[src/rtl/md5_sched_pkg.sv]
// md5_sched_pkg: shared state encoding, padding byte and block index
// constants for the MD5 padding scheduler, plus the last-word formatter.
package md5_sched_pkg;

    typedef enum logic [2:0] {
        S_IDLE,
        S_MSG,
        S_PAD,
        S_LENLO,
        S_LENHI,
        S_WAIT
    } state_t;

    localparam logic [7:0] PAD_BYTE    = 8'h80;
    localparam logic [3:0] IDX_LENLO   = 4'd14;
    localparam logic [3:0] IDX_LENHI   = 4'd15;
    // Last index that can still be followed directly by the length words.
    localparam logic [3:0] IDX_PRE_LEN = IDX_LENLO - 4'd1;

    // Keep nb valid bytes (0 means 4), append the pad byte, zero the rest.
    function automatic logic [31:0] last_word(input logic [31:0] d,
                                              input logic [1:0]  nb);
        logic [31:0] r;
        unique case (nb)
            2'd1:    r = {16'h0, PAD_BYTE, d[7:0]};
            2'd2:    r = {8'h0, PAD_BYTE, d[15:0]};
            2'd3:    r = {PAD_BYTE, d[23:0]};
            default: r = d;
        endcase
        return r;
    endfunction

endpackage

[src/rtl/md5_tmo_cnt.sv]
// md5_tmo_cnt: counts cycles while en is high; expired is high in the
// cycle that is number DONE_TMO+1 of a continuous en run.
// Ports: clk, rst (sync, active-high), en (count enable, clears when low),
//        expired (timeout reached).
module md5_tmo_cnt #(
    parameter int unsigned DONE_TMO = 255
) (
    input  logic clk,
    input  logic rst,
    input  logic en,
    output logic expired
);

    localparam int W = $clog2(DONE_TMO + 2);
    localparam logic [W-1:0] LIM = W'(DONE_TMO);

    logic [W-1:0] cnt_q, cnt_d;

    assign expired = en && (cnt_q == LIM);

    always_comb begin
        cnt_d = '0;
        if (en) begin
            cnt_d = expired ? cnt_q : cnt_q + 1'b1;
        end
    end

    always_ff @(posedge clk) begin
        if (rst) begin
            cnt_q <= '0;
        end else begin
            cnt_q <= cnt_d;
        end
    end

endmodule

[src/rtl/md5_pad_sched.sv]
// md5_pad_sched: accepts little-endian message words, appends MD5 padding
// and the 64-bit bit length, and streams 16-word blocks to the MD5 core.
// Ports: clk, rst (sync, active-high); msgVld/msgRdy/msgData/msgLast/
//        msgBytes message input; coreVld/coreData/coreFirst word output;
//        coreBlkDone block-complete pulse; schedBusy; tmoErr (sticky).
// Option: define MD5_SCHED_BLKCNT_EN to add the blkCnt block counter.
module md5_pad_sched
    import md5_sched_pkg::*;
#(
    parameter int unsigned DONE_TMO = 255
) (
    input  logic        clk,
    input  logic        rst,
    input  logic        msgVld,
    output logic        msgRdy,
    input  logic [31:0] msgData,
    input  logic        msgLast,
    input  logic [1:0]  msgBytes,
    output logic        coreVld,
    output logic [31:0] coreData,
    output logic        coreFirst,
    input  logic        coreBlkDone,
    output logic        schedBusy,
`ifdef MD5_SCHED_BLKCNT_EN
    output logic [15:0] blkCnt,
`endif
    output logic        tmoErr
);

    state_t       state_q, state_d;
    logic         run_q;
    logic [3:0]   idx_q, idx_d;
    logic [60:0]  bcnt_q, bcnt_d;
    logic         vld_q, vld_d;
    logic [31:0]  data_q, data_d;
    logic         first_q, first_d;
    logic         tmo_q, tmo_d;
    logic         last_seen_q, last_seen_d;
    logic         pad_done_q, pad_done_d;
    logic         len_done_q, len_done_d;
`ifdef MD5_SCHED_BLKCNT_EN
    logic [15:0]  blk_q, blk_d;
`endif

    logic         accept;
    logic         expired;
    logic         part_last;
    logic [60:0]  add;
    logic [63:0]  bitlen;

    // run_q holds msgRdy low until the first cycle after reset releases.
    assign msgRdy    = run_q && (state_q == S_IDLE || state_q == S_MSG);
    assign accept    = msgVld && msgRdy;
    assign part_last = msgLast && (msgBytes != 2'd0);
    assign add       = part_last ? {59'd0, msgBytes} : 61'd4;
    assign bitlen    = {bcnt_q, 3'b000};

    assign coreVld   = vld_q;
    assign coreData  = data_q;
    assign coreFirst = first_q;
    assign schedBusy = (state_q != S_IDLE);
    assign tmoErr    = tmo_q;
`ifdef MD5_SCHED_BLKCNT_EN
    assign blkCnt    = blk_q;
`endif

    md5_tmo_cnt #(
        .DONE_TMO(DONE_TMO)
    ) u_tmo (
        .clk    (clk),
        .rst    (rst),
        .en     (state_q == S_WAIT),
        .expired(expired)
    );

    always_ff @(posedge clk) begin
        if (rst) begin
            state_q     <= S_IDLE;
            run_q       <= 1'b0;
            idx_q       <= '0;
            bcnt_q      <= '0;
            vld_q       <= 1'b0;
            data_q      <= '0;
            first_q     <= 1'b0;
            tmo_q       <= 1'b0;
            last_seen_q <= 1'b0;
            pad_done_q  <= 1'b0;
            len_done_q  <= 1'b0;
`ifdef MD5_SCHED_BLKCNT_EN
            blk_q       <= '0;
`endif
        end else begin
            state_q     <= state_d;
            run_q       <= 1'b1;
            idx_q       <= idx_d;
            bcnt_q      <= bcnt_d;
            vld_q       <= vld_d;
            data_q      <= data_d;
            first_q     <= first_d;
            tmo_q       <= tmo_d;
            last_seen_q <= last_seen_d;
            pad_done_q  <= pad_done_d;
            len_done_q  <= len_done_d;
`ifdef MD5_SCHED_BLKCNT_EN
            blk_q       <= blk_d;
`endif
        end
    end

    always_comb begin
        state_d = state_q;
        unique case (state_q)
            S_IDLE, S_MSG: begin
                if (accept) begin
                    if (idx_q == IDX_LENHI) begin
                        state_d = S_WAIT;
                    end else if (!msgLast) begin
                        state_d = S_MSG;
                    end else if (part_last && idx_q == IDX_PRE_LEN) begin
                        state_d = S_LENLO;
                    end else begin
                        state_d = S_PAD;
                    end
                end
            end
            // Every PAD emission leaves the pad byte placed.
            S_PAD: begin
                if (idx_q == IDX_LENHI) begin
                    state_d = S_WAIT;
                end else if (idx_q == IDX_PRE_LEN) begin
                    state_d = S_LENLO;
                end
            end
            S_LENLO: state_d = S_LENHI;
            S_LENHI: state_d = S_WAIT;
            S_WAIT: begin
                if (coreBlkDone) begin
                    if (len_done_q) begin
                        state_d = S_IDLE;
                    end else if (last_seen_q) begin
                        state_d = S_PAD;
                    end else begin
                        state_d = S_MSG;
                    end
                end else if (expired) begin
                    state_d = S_IDLE;
                end
            end
            default: state_d = S_IDLE;
        endcase
    end

    always_comb begin
        idx_d       = idx_q;
        bcnt_d      = bcnt_q;
        vld_d       = 1'b0;
        data_d      = data_q;
        first_d     = 1'b0;
        tmo_d       = tmo_q;
        last_seen_d = last_seen_q;
        pad_done_d  = pad_done_q;
        len_done_d  = len_done_q;
`ifdef MD5_SCHED_BLKCNT_EN
        blk_d       = blk_q;
`endif
        unique case (state_q)
            S_IDLE, S_MSG: begin
                if (accept) begin
                    vld_d       = 1'b1;
                    idx_d       = idx_q + 4'd1;
                    data_d      = msgLast ? last_word(msgData, msgBytes)
                                          : msgData;
                    last_seen_d = msgLast;
                    pad_done_d  = part_last;
                    if (state_q == S_IDLE) begin
                        first_d    = 1'b1;
                        tmo_d      = 1'b0;
                        bcnt_d     = add;
                        len_done_d = 1'b0;
`ifdef MD5_SCHED_BLKCNT_EN
                        blk_d      = '0;
`endif
                    end else begin
                        bcnt_d = bcnt_q + add;
                    end
                end
            end
            S_PAD: begin
                vld_d      = 1'b1;
                idx_d      = idx_q + 4'd1;
                data_d     = pad_done_q ? 32'h0 : {24'h0, PAD_BYTE};
                pad_done_d = 1'b1;
            end
            S_LENLO: begin
                vld_d  = 1'b1;
                idx_d  = idx_q + 4'd1;
                data_d = bitlen[31:0];
            end
            S_LENHI: begin
                vld_d      = 1'b1;
                idx_d      = idx_q + 4'd1;
                data_d     = bitlen[63:32];
                len_done_d = 1'b1;
            end
            S_WAIT: begin
                if (coreBlkDone) begin
`ifdef MD5_SCHED_BLKCNT_EN
                    if (blk_q != 16'hFFFF) begin
                        blk_d = blk_q + 16'd1;
                    end
`endif
                    if (len_done_q) begin
                        bcnt_d      = '0;
                        last_seen_d = 1'b0;
                        pad_done_d  = 1'b0;
                        len_done_d  = 1'b0;
                    end
                end else if (expired) begin
                    tmo_d       = 1'b1;
                    idx_d       = '0;
                    bcnt_d      = '0;
                    last_seen_d = 1'b0;
                    pad_done_d  = 1'b0;
                    len_done_d  = 1'b0;
                end
            end
            default: ;
        endcase
    end

endmodule

[config.mk]
export PLATFORM = ihp-sg13g2
export DESIGN_NAME = md5_pad_sched
export DESIGN_NICKNAME = d
export VERILOG_FILES = /design/src/rtl/md5_sched_pkg.sv /design/src/rtl/md5_tmo_cnt.sv /design/src/rtl/md5_pad_sched.sv
export SDC_FILE = /design/constraint.sdc
export NUM_CORES = 1
export LEC_CHECK = 0
export BUFFER_PORTS_ARGS = -buffer_cell sg13g2_buf_4
export CORE_UTILIZATION = 30
export DETAILED_ROUTE_END_ITERATION = 10
export HOLD_SLACK_MARGIN = 0.06
export SYNTH_ARGS = -nofsm -noshare
export SYNTH_HDL_FRONTEND = slang
export SYNTH_SLANG_ARGS = --single-unit
export TNS_END_PERCENT = 5
[constraint.sdc]
create_clock -name clk -period 2.9 [get_ports clk]
set_input_delay 0.29 -clock clk [delete_from_list [all_inputs] [get_ports clk]]
set_output_delay 0.29 -clock clk [all_outputs]
set_load 0.005 [all_outputs]
### Word level (Yosys, flattened, before mapping)

Index checks and enable logic that the tools add are counted.
W data, S select, Z words.

| storage, ports and cells | value |
|---|---|
| register bits after elaboration | 116 |
| input bits | 39 |
| output and inout port bits | 37 |
| word-level logic and storage cells | 106 |

| operators by class | value |
|---|---|
| add/sub/neg operators | 3 |
| eq/ne operators | 18 |
| mux-type cells | 45 |
| bitwise gates (word level) | 3 |
| reductions and logical operators | 25 |

Operators by type and width:

| operator | number |
|---|---|
| $mux W61 | 5 |
| $pmux W32 S4 | 1 |
| $pmux W61 S2 | 1 |
| $pmux W32 S3 | 1 |
| $mux W32 | 2 |
| $add A61 B3 Y61 | 1 |
| $mux W3 | 7 |
| $reduce_and A4 Y1 | 4 |
| $pmux W3 S5 | 1 |
| $mux W1 | 14 |
| $mux W4 | 3 |
| $pmux W4 S3 | 1 |
| $reduce_bool A3 Y1 | 4 |
| $add A9 B1 Y9 const B | 1 |
| $eq A9 B8 Y1 const B | 1 |
| $ne A3 B3 Y1 const B | 3 |
| $eq A4 B4 Y1 const B | 2 |
| $mux W8 | 1 |
| $ne A2 B2 Y1 const B | 4 |
| $eq A3 B2 Y1 const B | 2 |
| $eq A3 B3 Y1 const B | 2 |
| $mux W2 | 3 |
| $pmux W1 S2 | 3 |
| $pmux W1 S3 | 2 |
| other kinds (15) | 25 |

### Logic depth before layout (Yosys ltp)

Gate-level depths: netlist of the first run.

| logic depth | value |
|---|---|
| word-level depth | 8 |
| mapped depth | 11 |

### Modules after synthesis

Synthesis of the first run repeated with hierarchy kept, for this count alone.

| second synthesis, totals | value |
|---|---|
| cells, all modules | 769 |
| area, all modules | 12095.3 um^2 |

Modules (own cells, without submodules):

| module | times used | cells each | area an instance (um^2) | seq. area each (um^2) |
|---|---|---|---|---|
| md5_pad_sched | 1 | 719 | 11248.0 | 5241.8 |
| md5_tmo_cnt | 1 | 50 | 847.3 | 440.9 |

### Worst setup path after synthesis of the first run

OpenSTA, ideal clock, no wires.

| path | value |
|---|---|
| path type | input -> register |
| start point | in msgBytes[1] |
| end point | reg bcnt_q[26] |
| library setup time | 0.122 ns |
| data arrival time | 1.412 ns |
| required time | 2.778 ns |
| slack | 1.366 ns |
| stages on the path | 11 |
| buffers on the path | 5 |
| cell sequence | buf_4 -> o21ai_1 -> buf_2 -> a221oi_1 -> buf_4 -> nor2_2 -> buf_4 -> nand4_1 -> buf_4 -> or3_1 -> a21oi_2 |

| between the ends | value |
|---|---|
| cells in the longest elaborated chain, start to end | 7 |

Ends and longest elaborated chain:

| element | line | text |
|---|---|---|
| start, declared | md5_pad_sched.sv:18 | `input logic [1:0] msgBytes,` |
| $reduce_bool A2 Y1 | md5_pad_sched.sv:54 | `assign part_last = msgLast && (msgBytes != 2'd0);` |
| $logic_and A1 B1 Y1 | md5_pad_sched.sv:54 |  |
| $mux W3 (*) | md5_pad_sched.sv:55 | `assign add = part_last ? {59'd0, msgBytes} : 61'd4;` |
| $add A61 B3 Y61 (*) | md5_pad_sched.sv:184 | `bcnt_d = bcnt_q + add;` |
| $mux W61 (*) | md5_pad_sched.sv:175 | `if (state_q == S_IDLE) begin` |
| $mux W61 (*) | md5_pad_sched.sv:168 | `if (accept) begin` |
| $pmux W61 S2 (*) | md5_pad_sched.sv:166 | `unique case (state_q)` |
| end signal, assigned | md5_pad_sched.sv:96 | `bcnt_q <= bcnt_d;` |
| end, declared | md5_pad_sched.sv:33 | `logic [60:0] bcnt_q, bcnt_d;` |

Every way passes the cells marked *; elsewhere a longest branch is shown, timed or not. The select of a mux whose other input is x is not followed.
A chain may end at the register's enable or synchronous reset.

### Worst setup path after layout of the first run

| path | value |
|---|---|
| start point | reg bcnt_q[17] |
| end point | reg bcnt_q[48] |

| between the ends | value |
|---|---|
| cells in the longest elaborated chain, start to end | 4 |

Ends and longest elaborated chain:

| element | line |
|---|---|
| $add A61 B3 Y61 | md5_pad_sched.sv:184 |
| $mux W61 | md5_pad_sched.sv:175 |
| $mux W61 | md5_pad_sched.sv:168 |
| $pmux W61 S2 | md5_pad_sched.sv:166 |

No other way between the ends. The select of a mux whose other input is x is not followed.

==> results of run 1 <==
[routing by layer]
| layer | part of all wire | vias to the layer above | wire length, um | track usage |
|---|---|---|---|---|
| Metal4 | 0.033 | 2 | 983 | 0 |
| Metal5 | 0.00040 | - | 12 | 0 |
| Metal3 | 0.48 | 159 | 14280 | 0.1190 |
| Metal1 | - | 3346 | - | - |
| Metal2 | 0.49 | 3009 | 14640 | 0.1606 |
[cell families after synthesis]
kind of cell / after synthesis / share of synthesized area
buf+inv: 98 / 0.06939
compound gates: 185 / 0.1490
mux: 8 / 0.01142
simple gates: 379 / 0.2790
other cells: 1 / 0.0005711
xor+xnor: 38 / 0.04341
flops: 116 / 0.4472
[state kept, by name, indices dropped and copies added, names as in the netlist]
register,cells
coreFirst,1
tmoErr,1
u_tmo.cnt_q,9
len_done_q,1
coreVld,1
state_q,3
bcnt_q,61
pad_done_q,1
run_q,1
last_seen_q,1
idx_q,4
coreData,32
[power groups by stage]
stage	Clock [mW]	Sequential [mW]	Combinational, mW
CTS	2.33	2.25	0.287
finish	2.32	2.25	0.287
detailed placement	0	2.26	0.285
global route	2.43	2.25	0.319
global placement	0	2.26	0.282
floorplan	0	2.26	0.163
[how the worst max path moves through the flow]
stage	endpoint	slack, ns	cells after the start
after floorplan	bcnt_q[26]	1.37	11
after global placement	bcnt_q[47]	0.72	9
after detailed placement	bcnt_q[48]	0.57	9
after CTS	bcnt_q[48]	0.84	7
after global routing	bcnt_q[46]	0.63	8
final	bcnt_q[48]	0.77	7
[layout make-up]
type | instances | area (um2)
multi-input combinational | 610 | 6136
fill | 2676 | 26110
clock buffer | 49 | 1504
inverter | 24 | 130.6
timing repair buffer | 126 | 1459
sequential | 116 | 5683
clock inverter | 12 | 65.32
tie | 116 | 841.9
[cells in the final DEF, fill, tap and decap left out, types with 23 or more instances in the layout]
| cell | count |
|---|---|
| buf_1 | 51 |
| and2_1 | 23 |
| nor3_1 | 27 |
| nand2_1 | 72 |
| a21oi_1 | 65 |
| nand3_1 | 38 |
| tiehi | 116 |
| a22oi_1 | 26 |
| nand4_1 | 39 |
| a21o_1 | 24 |
| buf_4 | 75 |
| nor2_1 | 84 |
| buf_8 | 33 |
| dfrbpq_1 | 116 |
| o21ai_1 | 55 |
| inv_1 | 36 |
[per-stage QoR]
stage / hold WS (ns) / setup slack [ns] / utilization / total power [mW] / cell area, um2
6_report: 0.09096 / 0.7671 / 0.3773 / 4.850 / 15820
5_1_grt: 0.06148 / 0.6305 / 0.3773 / 4.995 / 15820
4_1_cts: 0.06296 / 0.8362 / 0.3773 / 4.861 / 15820
3_5_place_dp: 0.2891 / 0.5700 / 0.3398 / 2.548 / 14250
3_3_place_gp: 0.2839 / 0.7158 / 0.3398 / 2.546 / 14250
2_1_floorplan: 0.2676 / 1.366 / - / 2.418 / 13540
[synthesized netlist by cell type (5+ instances only)]
cell type / instances / area (um2)
nor2b_1: 7 / 63.50
a22oi_1: 26 / 282.1
nor3_1: 27 / 244.9
a21o_1: 24 / 304.8
buf_2: 16 / 145.2
nor4_2: 5 / 108.9
mux2_1: 8 / 145.2
nor4_1: 17 / 185.1
nand4_1: 39 / 424.6
buf_8: 6 / 141.5
nand2b_1: 7 / 63.50
nand2_1: 72 / 522.5
inv_1: 24 / 130.6
or2_1: 5 / 45.36
nand3b_1: 5 / 63.50
nand3_1: 38 / 344.7
a221oi_1: 13 / 188.7
o21ai_1: 55 / 499.0
and2_1: 23 / 208.7
buf_4: 12 / 174.2
or3_1: 13 / 165.1
nor2_1: 84 / 609.6
buf_1: 40 / 290.3
xnor2_1: 16 / 232.2
xor2_1: 22 / 319.3
a21oi_1: 65 / 589.7
and4_1: 12 / 174.2
and3_1: 16 / 203.2
dfrbpq_1: 116 / 5683
==> summary.txt, run 1 <==
outcome = finished, violations left
failing checks = fanout limit
nets@finish = 1,082
Startpoint Class = flop
hold_sp = rst
reg2reg end = bcnt_q[48]
Post-DRT Antenna Nets = 0
Max Cap Violations = 0
hold buffer count at CTS = 0
final hold viol count = 0
post-CTS setup buffer count = 0
GRT Util Overall = 0.06897
via count = 6,516
share of layout cells above drive strength 1 = 0.1320
maximum VDD drop = 0.006678 V
Die ar. = 57,990 um2
measured slew at the worst slew-check pin = 0.6874 ns
Sinks on Clock Net = 116
Rows = 54
# IOs = 76
Seq pwr share = 0.463
WL/cell = 28.41 um
Crit Path Category = flop to flop
total CTS buffers = 49
fin crit share = 0.7355
max-fanout violation count = 1
DR pass1 iterations = 4
Via density = 6.188
Power per Cell Area = 306.6 nW/um2
initial core utilization = 0.3030
Leakage = 1712 nW
Total Routed Length = 29,920 um
Fmax = 0.4688 GHz
clock buffer depth = 3
number of slew-limit violations in the final report = 0
Buf/Inv on CP = 1
Worst-Skew Late Latency = 0.37 ns
reg2reg setup slack = 0.77 ns
FF-to-FF path depth = 7
RSZ-0062 raised after global routing = false
CP startpoint = bcnt_q[17]
Synth Register Bits = 116
Most used DFF post-synth = dfrbpq_1
global route overflow = 0
Tmin final = 2.133 ns
worst reg2reg startpoint = bcnt_q[17]
antenna violations before repair = 0
final count of negative-setup-slack endpoints = 0
Max Fanout on Critical Path = 8
Slowest-stage cell, CP = nor4_1
Internal = 3.989 mW
skew final = 0.007609 ns
core area = 41,930 um2
Rel. slew slack = 0.7258
critical path's most frequent cell = nand4_1
area overhead of the layout relative to synthesis = 24.49%
Hold EP = coreData[16]
Finished Layout Cells = 1,053
Post-Route Setup TNS = 0 ns
1st-iter DRT viols = 296
Yosys cell types = 36
CP Cell Sequence = nand4_1 -> nor4_1 -> and2_1 -> nand4_1 -> buf_1 -> or3_1 -> a21oi_1
# DRC = 0
Synth Area per Inst = 15.40 um2
dpl cells = 992
Worst path max stage delay = 0.44 ns
delay-heaviest family, CP = simple AND/OR/NAND/NOR gates
Resize count post-CTS = 0
CTS root buf = buf_8
vias in the first global route = 6,562
Die Y = 240.8 um
Logic pwr share = 0.059
Syn Inst Count = 825
Psw = 859.9 uW
clock slew at reported path FFs = 0.02 ns
Tap Cells = 0
Hold Crit Class = primary input to flop
first-pass GRT wire length = 45,680 um
Mapped Area = 12,710 um2
Buffers on Ports = 75
register area share after synthesis = 0.4472
Switching Share = 0.1773
Die X-Extent = 240.8 um
crit path capture type = flop
RePlAce Congestion = 0.4950
largest net degree at the start of global routing = 17
clock network fraction of total power = 0.478
diodes inserted = 0
TritonCTS clock tree = done
CP Data Arrival Time = 2.37 ns
WHS Path Cells = 2
dpl hpwl = 23,050 um
CP required = 3.14 ns
Yosys warnings = 1
H-tree levels = 5
(Power assumes the default switching activity.)
==> inputs of run 2 (changes only) <==
==> constraint.sdc (replaced) <==
create_clock -name clk -period 2 [get_ports clk]
set_input_delay 0.2 -clock clk [delete_from_list [all_inputs] [get_ports clk]]
set_output_delay 0.2 -clock clk [all_outputs]
set_load 0.005 [all_outputs]
==> summary.txt, run 2 (synthesis results as in run 1) <==
skew final = 0.004448 ns (-0.003160 ns)
Logic pwr share = 0.063 (+0.004)
CP Data Arrival Time = 2.06 ns (-0.31 ns)
most frequent cells in the layout = 116 x dfrbpq_1, 116 x tiehi, 84 x nor2_1
via count = 6,629 (+1.7%)
Internal = 5.807 mW (+46%)
Tmin final = 1.820 ns (-0.3126 ns)
RePlAce Congestion = 0.4968 (+0.36%)
Via density = 6.110 (-1.3%)
DR pass1 iterations = 4 (unchanged)
maximum VDD drop = 0.01023 V (+53%)
Leakage = 1694 nW (-1.1%)
initial core utilization = 0.3030 (unchanged)
CP required = 2.24 ns (-0.90 ns)
share of layout cells above drive strength 1 = 0.1401 (+0.008088)
Seq pwr share = 0.461 (-0.002)
fin util = 0.3860 (+0.008740)
Tap Cells = 0 (unchanged)
largest net degree at the start of global routing = 17 (unchanged)
dpl ws = 0.1605 ns (-0.4096 ns)
Psw = 1.255 mW (+46%)
# IOs = 76 (unchanged)
TritonCTS clock tree = done
first-pass GRT wire length = 46,480 um (+1.8%)
final hold viol count = 0 (unchanged)
GRT Util Overall = 0.06987 (+0.0008968)
max reg flops = 61 (unchanged)
Hold Crit Class = primary input to flop
vias in the first global route = 6,826 (+4.0%)
Fmax = 0.5494 GHz (+17%)
measured slew at the worst slew-check pin = 0.4699 ns (-0.2175 ns)
clock buffer depth = 3 (unchanged)
Startpoint Class = flop
clock network fraction of total power = 0.476 (-0.002)
final worst slack = 0.1797 ns (-0.5874 ns)
Buffers on Ports = 75 (unchanged)
Die ar. = 57,990 um2 (unchanged)
Post-DRT Antenna Nets = 0 (unchanged)
Crit Path Category = flop to flop
diodes inserted = 0 (unchanged)
FILL cells = 2,653 (-0.86%)
footprint of the multi-input gates = 6147 um2 (+0.18%)
Total Routed Length = 30,080 um (+0.55%)
clock slew at reported path FFs = 0.03 ns (about the same)
Worst-Skew Late Latency = 0.37 ns (about the same)
crit path capture type = flop
Rows = 54 (unchanged)
core area = 41,930 um2 (unchanged)
Max Fanout on Critical Path = 7 (-1)
Max Cap Violations = 0 (unchanged)
post-CTS setup buffer count = 0 (unchanged)
H-tree levels = 5 (unchanged)
dpl hpwl = 23,420 um (+1.6%)
failing checks = fanout limit
Switching Share = 0.1777 (+0.0003981)
nets@finish = 1,114 (+3.0%)
WL/cell = 27.73 um (-2.4%)
Post-Route Setup TNS = 0 ns (unchanged)
Sinks on Clock Net = 116 (unchanged)
number of slew-limit violations in the final report = 0 (unchanged)
register area = 5683 um2 (unchanged)
Rel. slew slack = 0.8126 (+0.08676)
outcome = finished, violations left
antenna violations before repair = 0 (unchanged)
1st-iter DRT viols = 339 (+15%)
CTS root buf = buf_8
Die X-Extent = 240.8 um (unchanged)
area overhead of the layout relative to synthesis = 27.37%
total CTS buffers = 49 (unchanged)
fin crit share = 0.9102 (+0.1747)
Die Y = 240.8 um (unchanged)
final count of negative-setup-slack endpoints = 0 (unchanged)
max-fanout violation count = 1 (unchanged)
RSZ-0062 raised after global routing = false
largest reg by FF count = bcnt_q
Power per Cell Area = 436.4 nW/um2 (+42%)
# DRC = 0 (unchanged)
global route overflow = 0 (unchanged)
-- run 2: cell types whose count changed in the layout (fill, tap and decap cells not counted), moves of 2 or more --
cell,change
buf_1,+15
buf_2,+5
buf_4,+5
dlygate4sd3_1,+5
buf_8,+2
-- run 2: worst paths after layout --
kind	start	cells past startpoint	to	slack, ns
worst min register to register	coreData[24]	2	coreData[24]	0.30
worst max register to register	bcnt_q[3]	8	bcnt_q[45]	0.18
worst min-delay path	msgData[2]	3	coreData[2]	0.09
worst max-delay path	bcnt_q[3]	8	bcnt_q[45]	0.18
-- run 2: critical path, cell delays in order, from the launching register on --
cell	delay, ns
dfrbpq_1	0.26
nand3_1	0.25
nor4_2	0.32
and2_1	0.15
nand4_1	0.23
buf_4	0.16
buf_4	0.10
or3_1	0.15
a21oi_1	0.08
-- run 2: timing repair --
| item | in CTS | in global routing |
|---|---|---|
| endpoints found under the hold margin | 5 | 0 |
| gates resized for setup | 0 | 1 |
| endpoints found under the setup margin | 0 | 5 |
| hold buffers | 5 | 0 |
-- run 2: final cells by class --
cell class,instances,area share
tie cells,116,0.05201
flip-flops and latches,116,0.3511
clock buffers,49,0.09293
inverters,24,0.008071
clock inverters,12,0.004035
repair buffers,158,0.1121
multi-input cells,610,0.3798
-- run 2: power by group through the flow --
stage | Sequential [mW] | Clock (mW) | Combinational (mW)
6_report | 3.26 | 3.36 | 0.446
5_1_grt | 3.26 | 3.52 | 0.494
4_1_cts | 3.26 | 3.38 | 0.444
3_5_place_dp | 3.28 | 0 | 0.435
3_3_place_gp | 3.28 | 0 | 0.433
2_1_floorplan | 3.27 | 0 | 0.236
-- run 2: routing by layer --
layer   vias up  wire [um]  GRT usage
Metal4        0       1006  0.0006784
Metal1     3413          -          -
Metal2     3051      14490     0.1607
Metal3      165      14590     0.1216
Metal5        -          0          0
-- run 2: metrics by stage --
stage               cells  area [um2]  power [mW]  hold slack [ns]
floorplan             940       13540       3.506           0.2676
global placement     1019       14520       3.713           0.2879
detailed placement   1019       14520       3.716           0.2867
CTS                  1085       16180       7.077          0.06156
global route         1085       16190       7.272          0.06214
finish               1085       16190       7.064          0.09085
==> inputs of run 3 (changes only) <==
--- a/config.mk
+++ b/config.mk
@@ -8,7 +8,7 @@
 export BUFFER_PORTS_ARGS = -buffer_cell sg13g2_buf_4
 export CORE_UTILIZATION = 30
 export DETAILED_ROUTE_END_ITERATION = 10
-export HOLD_SLACK_MARGIN = 0.06
+export HOLD_SLACK_MARGIN = 0.15
 export SYNTH_ARGS = -nofsm -noshare
 export SYNTH_HDL_FRONTEND = slang
 export SYNTH_SLANG_ARGS = --single-unit
==> constraint.sdc (replaced) <==
create_clock -name clk -period 1.6 [get_ports clk]
set_input_delay 0.16 -clock clk [delete_from_list [all_inputs] [get_ports clk]]
set_output_delay 0.16 -clock clk [all_outputs]
set_load 0.005 [all_outputs]
==> summary.txt, run 3 (synthesis results as in run 1) <==
outcome = finished, violations left
failing checks = fanout limit
Die X-Extent = 240.8 um (unchanged)
Metal3 GRT Util = 0.1226 (+0.001000)
Metal2 Use GR = 0.1611 (+0.0003769)
Tmin final = 1.551 ns (-0.2695 ns)
reg2reg setup slack = 0.05 ns (-0.13 ns)
max reg flops = 61 (unchanged)
final hold viol count = 0 (unchanged)
clock slew at reported path FFs = 0.02 ns (about the same)
Hold Crit Class = primary input to flop
Sinks on Clock Net = 116 (unchanged)
number of slew-limit violations in the final report = 0 (unchanged)
DR pass1 iterations = 4 (unchanged)
CTS root buf = buf_8
Crit Path Category = flop to flop
first-pass GRT wire length = 46,840 um (+0.77%)
RSZ-0062 raised after global routing = true
Slowest-stage cell, CP = or4_1
Worst path max stage delay = 0.25 ns (-0.07 ns)
Finished Layout Cells = 1,191 (+9.8%)
FF-to-FF path depth = 7 (-1)
Rows = 54 (unchanged)
worst reg2reg startpoint = bcnt_q[6]
initial core utilization = 0.3030 (unchanged)
hold_sp = msgData[15]
Die Y = 240.8 um (unchanged)
Max Fanout on Critical Path = 6 (-1)
fin crit share = 0.9693 (+0.05912)
skew final = 0.007454 ns (+0.003005 ns)
max-fanout violation count = 1 (unchanged)
CP required = 1.85 ns (-0.39 ns)
Fmax = 0.6448 GHz (+17%)
vias in the first global route = 6,979 (+2.2%)
WL/cell = 25.99 um (-6.3%)
antenna violations before repair = 0 (unchanged)
TritonCTS clock tree = done
Buffers on Ports = 75 (unchanged)
# IOs = 76 (unchanged)
Tap Cells = 0 (unchanged)
global route overflow = 0 (unchanged)
crit path capture type = flop
largest reg by FF count = bcnt_q
Rel. slew slack = 0.8615 (+0.04886)
reg2reg end = bcnt_q[24]
CP Cell Sequence = nand4_1 -> buf_1 -> or4_1 -> or3_2 -> nor4_2 -> xor2_1 -> and2_1
FILL cells = 2,587 (-2.5%)
final count of negative-setup-slack endpoints = 0 (unchanged)
design area = 17,390 um2 (+7.5%)
Cell Area, Placed = 15,030 um2 (+3.5%)
nets@finish = 1,220 (+9.5%)
1st-iter DRT viols = 381 (+12%)
area overhead of the layout relative to synthesis = 36.86%
Startpoint Class = flop
total CTS buffers = 49 (unchanged)
Die ar. = 57,990 um2 (unchanged)
measured slew at the worst slew-check pin = 0.3474 ns (-0.1225 ns)
dpl cells = 1,084 (+6.4%)
Power per Cell Area = 510.3 nW/um2 (+17%)
maximum VDD drop = 0.01896 V (+85%)
CP Data Arrival Time = 1.80 ns (-0.26 ns)
# DRC = 0 (unchanged)
hold slack = 0.1747 ns (+0.08388 ns)
busiest grt layer = Metal2
H-tree levels = 5 (unchanged)
clock buffer depth = 3 (unchanged)
most frequent cells in the layout = 123 x buf_1, 116 x tiehi, 109 x dfrbpq_1
via count = 6,961 (+5.0%)
WHS Path Cells = 4 (+1)
share of layout cells above drive strength 1 = 0.1646 (+0.02448)
Max Cap Violations = 0 (unchanged)
Leakage = 1640 nW (-3.2%)
diodes inserted = 0 (unchanged)
largest net degree at the start of global routing = 17 (unchanged)
Total Routed Length = 30,960 um (+2.9%)
Hold EP = coreData[15]
dpl hpwl = 24,430 um (+4.3%)
Metal4 Use GR = 0.0007538 (+0.00007538)
Post-DRT Antenna Nets = 0 (unchanged)
Worst-Skew Late Latency = 0.37 ns (about the same)
commonest non-fill, non-tap cell in the layout = buf_1
GRT Util Overall = 0.07025 (+0.0003820)
Via density = 5.845 (-4.3%)
RePlAce Congestion = 0.5041 (+1.5%)
core area = 41,930 um2 (unchanged)
[run 3: changes by cell type in the layout (fill, tap and decap cells not counted), moves of 3 or more]
cell           before  now
buf_1              66  123
buf_2               5   21
buf_8              35   39
dfrbpq_1          116  109
dfrbpq_2            0    7
dlygate4sd3_1       5   32
nor2_1             84   81
nor2_2              3    6
[run 3: worst max-delay path by stage]
stage,to,start,slack [ns]
final,bcnt_q[24],bcnt_q[6],0.05
after global routing,bcnt_q[38],bcnt_q[20],-0.02
after CTS,bcnt_q[41],u_tmo.cnt_q[6],-0.003
after detailed placement,bcnt_q[41],u_tmo.cnt_q[6],-0.09
after global placement,bcnt_q[34],bcnt_q[24],0.02
after floorplan,bcnt_q[55],bcnt_q[17],0.17
[run 3: critical path: cells and delay by family (launching register included)]
kind	cells	cell delay [ns]
AND/OR/NAND/NOR	5	0.96
flip-flops	1	0.21
XOR/XNOR	1	0.15
buffers and inverters	1	0.11
[run 3: per-layer routing]
metal	wire, um	vias to the layer above	share of wire
Metal4	747	2	0.024
Metal5	18	-	0.00058
Metal2	15340	3179	0.50
Metal1	-	3628	-
Metal3	14850	152	0.48
[run 3: area by class of cell]
cell class	count	area [um2]	share of cell area
Clock inverter	12	65.32	0.003755
Sequential cell	116	5695	0.3275
Timing Repair Buffer	264	2938	0.1689
Tie cell	116	841.9	0.04840
Clock buffer	49	1504	0.08648
Multi-Input combinational cell	610	6216	0.3574
Inverter	24	132.5	0.007615
[run 3: power breakdown]
part | total, mW | internal, mW | switching [mW]
clock network | 4.17 | 2.98 | 1.19
logic | 0.629 | 0.300 | 0.329
registers | 4.07 | 4.04 | 0.0360
[run 3: what timing repair did]
action,CTS,global route
setup buffers,0,14
hold buffers,32,0
endpoints found under the hold margin,46,0
endpoints found under the setup margin,21,49
pin swaps,0,17
gates resized for setup,8,32
[run 3: per-stage QoR]
| step | setup TNS (ns) | power, mW | setup WS, ns | util |
|---|---|---|---|---|
| finish | 0 | 8.875 | 0.04917 | 0.4148 |
| global route | -0.08895 | 9.137 | -0.02320 | 0.4148 |
| CTS | -0.003075 | 8.886 | -0.003075 | 0.4089 |
| detailed placement | -0.2383 | 4.663 | -0.08587 | 0.3583 |
| global placement | 0 | 4.660 | 0.01540 | 0.3583 |
| floorplan | 0 | 4.383 | 0.1698 | - |
